--- src/rtl/synth_pkg.sv ---
// Shared types and PS/2 constants for the keyboard synth voice path.
// Used by ps2_event_parser and ps2_voice_allocator.
package synth_pkg;

  localparam int KEY_W = 9;
  localparam logic [7:0] PS2_BREAK = 8'hF0;
  localparam logic [7:0] PS2_EXT = 8'hE0;

  typedef enum logic [1:0] {
    IDLE,
    EXT,
    BRK,
    EXT_BRK
  } ps2_state_t;

  typedef struct packed {
    logic valid;
    logic is_break;
    logic [KEY_W-1:0] key;
  } key_event_t;

  // Controller responses and fillers that never map to a key.
  function automatic logic ps2_ignored(input logic [7:0] c);
    return c inside {8'hAA, 8'hFA, 8'hFE, 8'h00, 8'hFF};
  endfunction

endpackage

--- src/rtl/ps2_event_parser.sv ---
// PS/2 set-2 byte stream to registered make/break key events.
// flush returns to IDLE and drops any byte arriving with it.
module ps2_event_parser
  import synth_pkg::*;
(
  input  logic clk,
  input  logic rst,
  input  logic [7:0] code,
  input  logic code_valid,
  input  logic flush,
  output key_event_t ev
);

  ps2_state_t state;

  always_ff @(posedge clk or posedge rst) begin
    if (rst) begin
      state <= IDLE;
      ev <= '0;
    end else begin
      ev.valid <= 1'b0;
      if (flush) begin
        state <= IDLE;
      end else if (code_valid) begin
        unique case (state)
          IDLE: begin
            if (code == PS2_EXT) begin
              state <= EXT;
            end else if (code == PS2_BREAK) begin
              state <= BRK;
            end else if (!ps2_ignored(code)) begin
              ev <= '{valid: 1'b1, is_break: 1'b0,
                      key: {1'b0, code}};
            end
          end
          EXT: begin
            if (code == PS2_BREAK) begin
              state <= EXT_BRK;
            end else if (code != PS2_EXT) begin
              ev <= '{valid: 1'b1, is_break: 1'b0,
                      key: {1'b1, code}};
              state <= IDLE;
            end
          end
          BRK: begin
            if (code != PS2_BREAK) begin
              ev <= '{valid: 1'b1, is_break: 1'b1,
                      key: {1'b0, code}};
              state <= IDLE;
            end
          end
          EXT_BRK: begin
            ev <= '{valid: 1'b1, is_break: 1'b1,
                    key: {1'b1, code}};
            state <= IDLE;
          end
          default: state <= IDLE;
        endcase
      end
    end
  end

endmodule

--- src/rtl/ps2_voice_allocator.sv ---
// Polyphonic voice allocator with oldest-voice stealing.
// Optional sustain pedal support via VOICE_SUSTAIN_EN.
module ps2_voice_allocator
  import synth_pkg::*;
#(
  parameter int NUM_VOICES = 4
) (
  input  logic clk,
  input  logic rst,
  input  logic [7:0] code_in,
  input  logic code_valid_in,
  input  logic all_off_in,
`ifdef VOICE_SUSTAIN_EN
  input  logic sustain_in,
`endif
  output logic [KEY_W*NUM_VOICES-1:0] voice_key_out,
  output logic [NUM_VOICES-1:0] voice_active_out,
  output logic [NUM_VOICES-1:0] voice_trig_out,
  output logic [NUM_VOICES-1:0] voice_rel_out,
  output logic steal_out
);

  localparam int AGE_W = $clog2(NUM_VOICES);
  localparam logic [AGE_W-1:0] AGE_MAX =
    AGE_W'(NUM_VOICES - 1);

  key_event_t ev;
  logic [KEY_W-1:0] key [NUM_VOICES];
  logic [AGE_W-1:0] age [NUM_VOICES];
  logic [NUM_VOICES-1:0] active;

  logic hit, free_any;
  logic [AGE_W-1:0] hit_idx, free_idx, old_idx, sel_idx;
  logic [AGE_W-1:0] old_age;
  logic ev_make, ev_brk, retrig;
  logic do_alloc, do_steal, do_rel;

  ps2_event_parser u_parser (
    .clk(clk),
    .rst(rst),
    .code(code_in),
    .code_valid(code_valid_in),
    .flush(all_off_in),
    .ev(ev)
  );

`ifdef VOICE_SUSTAIN_EN
  logic [NUM_VOICES-1:0] sus;
  logic sustain_q, fall, do_hold;
  assign fall = sustain_q & ~sustain_in;
`endif

  // Descending scans so the lowest index wins.
  always_comb begin
    hit = 1'b0;
    hit_idx = '0;
    free_any = 1'b0;
    free_idx = '0;
    for (int i = NUM_VOICES - 1; i >= 0; i--) begin
      if (active[i] && key[i] == ev.key) begin
        hit = 1'b1;
        hit_idx = AGE_W'(i);
      end
      if (!active[i]) begin
        free_any = 1'b1;
        free_idx = AGE_W'(i);
      end
    end
  end

  always_comb begin
    old_idx = '0;
    old_age = age[0];
    for (int i = 1; i < NUM_VOICES; i++) begin
      if (age[i] > old_age) begin
        old_age = age[i];
        old_idx = AGE_W'(i);
      end
    end
  end

  always_comb begin
    ev_make = ev.valid & ~ev.is_break;
    ev_brk = ev.valid & ev.is_break;
`ifdef VOICE_SUSTAIN_EN
    retrig = ev_make & hit & sus[hit_idx];
    do_rel = ev_brk & hit & ~sustain_in;
    do_hold = ev_brk & hit & sustain_in;
`else
    retrig = 1'b0;
    do_rel = ev_brk & hit;
`endif
    do_alloc = ev_make & (~hit | retrig);
    do_steal = ev_make & ~hit & ~free_any;
    sel_idx = retrig   ? hit_idx :
              free_any ? free_idx : old_idx;
  end

  always_ff @(posedge clk or posedge rst) begin
    if (rst) begin
      for (int i = 0; i < NUM_VOICES; i++) begin
        key[i] <= '0;
        age[i] <= '0;
      end
      active <= '0;
      voice_trig_out <= '0;
      voice_rel_out <= '0;
      steal_out <= 1'b0;
`ifdef VOICE_SUSTAIN_EN
      sus <= '0;
      sustain_q <= 1'b0;
`endif
    end else begin
      voice_trig_out <= '0;
      voice_rel_out <= '0;
      steal_out <= 1'b0;
`ifdef VOICE_SUSTAIN_EN
      sustain_q <= sustain_in;
`endif
      if (all_off_in) begin
        voice_rel_out <= active;
        active <= '0;
`ifdef VOICE_SUSTAIN_EN
        sus <= '0;
`endif
      end else begin
        steal_out <= do_steal;
        for (int i = 0; i < NUM_VOICES; i++) begin
          if (do_alloc) begin
            if (AGE_W'(i) == sel_idx) begin
              key[i] <= ev.key;
              active[i] <= 1'b1;
              voice_trig_out[i] <= 1'b1;
              age[i] <= '0;
            end else if (active[i] && age[i] != AGE_MAX) begin
              age[i] <= age[i] + 1'b1;
            end
          end
          if (do_rel && AGE_W'(i) == hit_idx) begin
            active[i] <= 1'b0;
            voice_rel_out[i] <= 1'b1;
          end
`ifdef VOICE_SUSTAIN_EN
          if (do_alloc && AGE_W'(i) == sel_idx) begin
            sus[i] <= 1'b0;
          end else if (fall && sus[i]) begin
            sus[i] <= 1'b0;
            active[i] <= 1'b0;
            voice_rel_out[i] <= 1'b1;
          end else if (do_hold && AGE_W'(i) == hit_idx) begin
            sus[i] <= 1'b1;
          end
`endif
        end
      end
    end
  end

  always_comb begin
    voice_key_out = '0;
    for (int i = 0; i < NUM_VOICES; i++) begin
      voice_key_out[KEY_W*i +: KEY_W] = key[i];
    end
  end

  assign voice_active_out = active;

endmodule

--- config.mk ---
export PLATFORM = ihp-sg13g2
export DESIGN_NAME = ps2_voice_allocator
export DESIGN_NICKNAME = d
export VERILOG_FILES = /design/src/rtl/synth_pkg.sv /design/src/rtl/ps2_event_parser.sv /design/src/rtl/ps2_voice_allocator.sv
export SDC_FILE = /design/constraint.sdc
export NUM_CORES = 1
export LEC_CHECK = 0
export CORE_ASPECT_RATIO = 1.4
export CORE_MARGIN = 20
export CORE_UTILIZATION = 40
export CTS_CLUSTER_SIZE = 7
export DETAILED_ROUTE_END_ITERATION = 8
export DONT_BUFFER_PORTS = 1
export PLACE_DENSITY = 0.54
export SLEW_MARGIN = 20
export SYNTH_ARGS = -nofsm -noshare
export SYNTH_HDL_FRONTEND = slang
export SYNTH_SLANG_ARGS = --single-unit
--- constraint.sdc ---
create_clock -name clk -period 1.6 [get_ports clk]
set_clock_uncertainty 0.1 [all_clocks]
set_input_delay 0.16 -clock clk [delete_from_list [all_inputs] [get_ports clk]]
set_output_delay 0.16 -clock clk [all_outputs]
set_load 0.05 [all_outputs]
Word-level counts from Yosys, hierarchy flattened
Cells that the tools add are included.
{"block": "classes", "addsub": 4, "n_lt_le_gt_ge": 3, "eq_ne": 34, "mux": 75, "n_bitwise": 9, "reduce_logical": 44}
{"cell": "$mux W11", "count": 8}
{"cell": "$mux W2", "count": 28}
{"cell": "$eq A8 B8 Y1 const B", "count": 6}
{"cell": "$pmux W11 S4", "count": 1}
{"cell": "$eq A9 B9 Y1", "count": 4}
{"cell": "$mux W1", "count": 34}
{"cell": "$reduce_and A3 Y1", "count": 8}
{"cell": "$reduce_bool A3 Y1", "count": 8}
{"cell": "$ne A2 B2 Y1 const B", "count": 8}
{"cell": "$ne A8 B8 Y1 const B", "count": 2}
{"cell": "$logic_and A1 B1 Y1", "count": 12}
{"cell": "$mux W4", "count": 3}
{"cell": "$reduce_bool A2 Y1", "count": 5}
{"cell": "$add A2 B1 Y2 const B", "count": 4}
{"cell": "$eq A2 B2 Y1 const A", "count": 4}
{"cell": "$logic_not A8 Y1", "count": 1}
{"cell": "$ne A4 B2 Y1 const B", "count": 2}
{"cell": "$pmux W2 S4", "count": 1}
{"cell": "$reduce_and A2 Y1", "count": 4}
{"cell": "$reduce_and A8 Y1", "count": 1}
{"cell": "$gt A2 B2 Y1", "count": 3}
{"cell": "$logic_not A2 Y1", "count": 3}
{"cell": "$and A1 B1 Y1", "count": 5}
{"cell": "$reduce_bool A5 Y1", "count": 1}
{"cell": "other kinds (7)", "count": 13}
{"block": "totals", "register_bits": 70, "in_bits": 12, "out_inout_bits": 49, "word_cells": 188}

Depth between registers and ports, before layout
{"block": "depth", "depth_word": 12, "ltp_mapped": 11, "depth_no_buf": 8}

By module
Synthesis repeated with hierarchy kept, for this count alone.
{"block": "unflattened", "hier_cells": 312, "area_unflattened_um2": 6549.7}
{"mod": "ps2_voice_allocator", "instances": 1, "cells_each": 260, "area_each_um2": 5443.0, "seq_area_each_um2": 2792.4}
{"mod": "ps2_event_parser", "instances": 1, "cells_each": 52, "area_each_um2": 1106.7, "seq_area_each_um2": 636.9}

Least setup slack after synthesis
OpenSTA, ideal clock, no wires.
{"block": "synth_path", "kind": "register to register", "start": "register key, in the netlist voice_key_out[18]", "end": "register key, in the netlist voice_key_out[13]", "setup_ns": 0.124, "arrival_ns": 1.458, "t_required_ns": 1.376, "path_slack_ns": -0.082, "path_stages_with_launch": 10, "path_buffers": 2, "synth_period_minus_slack_ns": 1.682, "cell_sequence": "dfrbpq_1 > xor2_1 > nor4_1 > and4_1 > nor4_2 > and3_1 > buf_8 > and4_2 > buf_8 > mux2_1"}
{"block": "synth_via", "elab_chain_cells": 8}
{"element": "start, declared", "line": "ps2_voice_allocator.sv:28", "rtl": "logic [KEY_W-1:0] key [NUM_VOICES];"}
{"element": "start signal, assigned by index", "line": "ps2_voice_allocator.sv:131", "rtl": "key[i] <= ev.key;"}
{"element": "$eq A9 B9 Y1", "line": "ps2_voice_allocator.sv:60", "rtl": "if (active[i] && key[i] == ev.key) begin"}
{"element": "$logic_and A1 B1 Y1", "line": "ps2_voice_allocator.sv:60"}
{"element": "$mux W1 (3 in series)", "line": "ps2_voice_allocator.sv:60"}
{"element": "$not A1 Y1", "line": "ps2_voice_allocator.sv:93", "rtl": "do_alloc = ev_make & (~hit | retrig);"}
{"element": "$and A1 B1 Y1", "line": "ps2_voice_allocator.sv:93"}
{"element": "$reduce_and A3 Y1 (no source line)"}
Every way passes these cells.
A chain may end at the register's enable or synchronous reset.

Worst setup path in the final report
{"block": "layout_path", "start": "register, netlist name u_parser.ev[1]", "end": "register key, in the netlist voice_key_out[7]"}
{"block": "layout_via", "elab_chain_cells": 9, "elab_cells_between_ends": 15, "classes_between": "4 x eq/ne; 4 x mux; 2 x bitwise; 5 x reduce/logical"}
{"element": "$eq A9 B9 Y1", "line": "ps2_voice_allocator.sv:60"}
{"element": "$logic_and A1 B1 Y1", "line": "ps2_voice_allocator.sv:60"}
{"element": "$mux W1 (3 in series)", "line": "ps2_voice_allocator.sv:60"}
{"element": "$mux W1 (*)", "line": "ps2_voice_allocator.sv:60"}
{"element": "$not A1 Y1 (*)", "line": "ps2_voice_allocator.sv:93"}
{"element": "$and A1 B1 Y1 (*)", "line": "ps2_voice_allocator.sv:93"}
{"element": "$reduce_and A3 Y1 (no source line) (*)"}
Mark *: on every way between the ends. The rest lies on a longest branch, timed or not.

==> metrics.yaml <==
run_status:
  status: "complete, but fails checks"
  violations: "fanout limit, setup timing"
sta:
  fin_ws_ns: -0.0163
  rsz0062_at_grt: "true"
  fin_hold_ws_ns: 0.0390
  timing.final.crit_period_ns: 1.62
  finalCritPeriodShare_pct: 101
  drv_fanout: 1
  clock.fmax_mhz: 619
  slew_headroom_pct: 86.0
  worst_slew_pin_slew_ns: 0.352
  setup_viol: 9
  finalHoldViolations: 0
  maxSlewViolCount: 0
  tns_ns: -0.0796
floorplanning:
  rows: 39
  dieArea_um2: 28100
  ios: 61
  start_util_pct: 40.9
  nWellTaps: 0
  die_x_um: 147
  die_y_um: 190
  core_um2: 15800
power_and_ir_drop:
  clkPwrFrac_pct: 37.0
  swShare_pct: 22.5
  power_density_nw_per_um2: 713
  p_comb_share_pct: 15.6
  pwr-share-seq_pct: 47.4
  p_sw_w: 0.00133
  p_leak_nw: 528
  ir_drop_mv: 11.5
  p_int_w: 0.00457
flow_run:
  max-cap-violations: 0
min_path:
  hold_start: "all_off_in"
  hold_end: "voice_rel_out[1]$_DFF_PP0_"
  hold_depth: 2
  hp-class: "in2reg"
worst_setup_path:
  worstPathCellList: "buf_8 -> xor2_1 -> nor4_2 -> and4_1 -> nor4_2 -> and3_2 -> nor2b_2 -> buf_8 -> mux2_1"
  timing.rr.end: "voice_key_out[7]$_DFFE_PP0P_"
  worstPathArrival_ns: 1.69
  critical-path-max-stage-delay_ns: 0.20
  worstSetupPathType: "reg2reg"
  endpoint_kind: "register"
  critPathSlowestCell: "and3_2"
  regToRegSetupSlack_ns: -0.02
  crit_fanout: 6
  cp-start-kind: "register"
  reg2reg_depth: 9
  cp.required_ns: 1.67
  worstReg2RegStart: "u_parser.ev[1]$_DFFE_PP0P_"
clock_network:
  clkSinkCount: 70
  htreeDepth: 4
  cts-root-buf: "buf_8"
  clk_latency_ns: 0.30
  cts.path.max_buffers: 2
  cts_buffers: 17
  cts_tree: "built"
  path_clk_slew_ns: 0.03
cells_and_area:
  diodes: 0
  final_layout_size_suffix_gt1_share_pct: 16.7
  nets: 449
  layout_commonest_cell: "buf_1"
  instances_no_fill: 450
  mostFrequentLayoutCells: "buf_1, mux2_1, dfrbpq_1"
  nFillCells: 884
  area_growth_syn_to_layout_pct: 28.1
synth:
  ys_warn_count: 1
  ys_types: 31
  ys_ff_latch: 70
  syn_avg_cell_area_um2: 21.0
  synthesis.area_um2: 6460
  yosysSeqAreaShare_pct: 53.1
  synth_nets: 319
  postSynthCellCount: 307
route:
  route.antenna.remaining_nets: 0
  first_pass_iters: 4
  drc_errors: 0
  wl_um: 13400
  wl_per_cell_um: 29.7
  vias: 2710
  vias_per_cell: 6.02
  initialDrtViolationCount: 138
global_route:
  antenna_found_initial: 0
  grt_pass1_wl_um: 20400
  grt_pass1_vias: 2799
  grt_max_degree: 17
  grt_use_total_pct: 6.87
  grt_overflow: 0
placed_design:
  hpwl_um: 10400
  dp_cells: 388
  gp_congestion: 0.506
  portBuffers: 0
## synthesized netlist by cell type
master     n  area [um^2]
a21o_1     1         12.7
a21oi_1   18          163
a22oi_1    4         43.4
and2_1     6         54.4
and3_1     2         25.4
and4_1     3         43.5
and4_2     1         16.3
buf_1      4         29.0
buf_16     2         90.7
buf_2      1         9.07
buf_4      2         29.0
buf_8     10          236
dfrbpq_1  70         3430
inv_1     16         87.1
mux2_1    49          889
nand2_1   16          116
nand2b_1   3         27.2
nand3_1   10         90.7
nand3b_1   2         25.4
nand4_1    8         87.1
nor2_1     7         50.8
nor2b_1    4         36.3
nor2b_2    1         12.7
nor3_1     4         36.3
nor4_1     9         98.0
nor4_2     2         43.5
o21ai_1   14          127
or3_1      1         12.7
or4_1      1         14.5
xnor2_1   17          247
xor2_1    19          276
## timing repair
action / CTS / global route
setup buffers: 7 / 11
resized for setup: 12 / 9
hold endpoints to repair: 20 / 0
pin swaps: 12 / 8
hold buffers: 13 / 0
setup endpoints to repair: 46 / 40
## sequential cells by signal, summed over array words and instances, names as in the netlist
register	flops
steal_out	1
u_parser.ev	11
voice_trig_out	4
age	8
voice_active_out	4
voice_rel_out	4
voice_key_out	36
u_parser.state	2
## cells by family after synthesis
group	count (synthesis)	synth area share [%]
AND/OR/NAND/NOR	80	12.2
buffers and inverters	35	7.44
XOR/XNOR	36	8.09
multiplexers	49	13.8
flip-flops	70	53.1
AO/OA/AOI/OAI	37	5.36
## critical path: cells and delay by family (launching register included)
| kind | cells | cell delay, ns |
|---|---|---|
| and+or+nand+nor | 5 | 0.71 |
| buffers and inverters | 2 | 0.21 |
| muxes | 1 | 0.16 |
| DFF | 1 | 0.19 |
| xor gates and xnor gates | 1 | 0.12 |
## metrics by stage
stage	setup slack, ns	total power, W	util [%]	cell area, um^2
3_5_place_dp	-0.151	0.00369	44.4	7010
2_1_floorplan	0.00585	0.00348	-	6500
4_1_cts	-0.0288	0.00594	51.7	8160
3_3_place_gp	-0.155	0.00368	44.4	7010
5_1_grt	-0.106	0.00611	52.4	8270
6_report	-0.0163	0.00590	52.4	8270
## routing by layer
metal | routed length [um] | vias to the layer above | track usage (%)
Metal4 | 260 | 0 | 0.0824
Metal1 | - | 1414 | -
Metal2 | 7780 | 1241 | 19.0
Metal5 | 0 | - | 0
Metal3 | 5330 | 55 | 9.53
## power by group through the flow
stage                     logic (W)  clock network, W  registers (W)
after floorplan            0.000453                 0        0.00303
after CTS                  0.000925           0.00222        0.00280
after global placement     0.000878                 0        0.00281
after global routing        0.00100           0.00229        0.00282
final                      0.000922           0.00218        0.00280
after detailed placement   0.000882                 0        0.00281
## cell type report
type / count / area, um^2 / share of cell area, %
sequential: 70 / 3480 / 42.0
clock inverter: 10 / 54.4 / 0.658
multi-input combinational: 202 / 2610 / 31.5
timing repair buffer: 130 / 1260 / 15.2
clock buffer: 22 / 786 / 9.50
inverter: 16 / 88.9 / 1.07
## how the worst max path moves through the flow
stage,start,to,slack [ns],cells after the start
6_report,u_parser.ev[1]$_DFFE_PP0P_,voice_key_out[7]$_DFFE_PP0P_,-0.02,9
5_1_grt,u_parser.ev[7]$_DFFE_PP0P_,voice_key_out[1]$_DFFE_PP0P_,-0.11,9
4_1_cts,u_parser.ev[7]$_DFFE_PP0P_,voice_key_out[7]$_DFFE_PP0P_,-0.03,9
3_5_place_dp,u_parser.ev[4]$_DFFE_PP0P_,voice_key_out[14]$_DFFE_PP0P_,-0.15,8
3_3_place_gp,u_parser.ev[4]$_DFFE_PP0P_,voice_key_out[10]$_DFFE_PP0P_,-0.15,8
2_1_floorplan,voice_key_out[3]$_DFFE_PP0P_,voice_key_out[21]$_DFFE_PP0P_,0.006,9
Note: power is estimated with default switching activity, not from simulation.
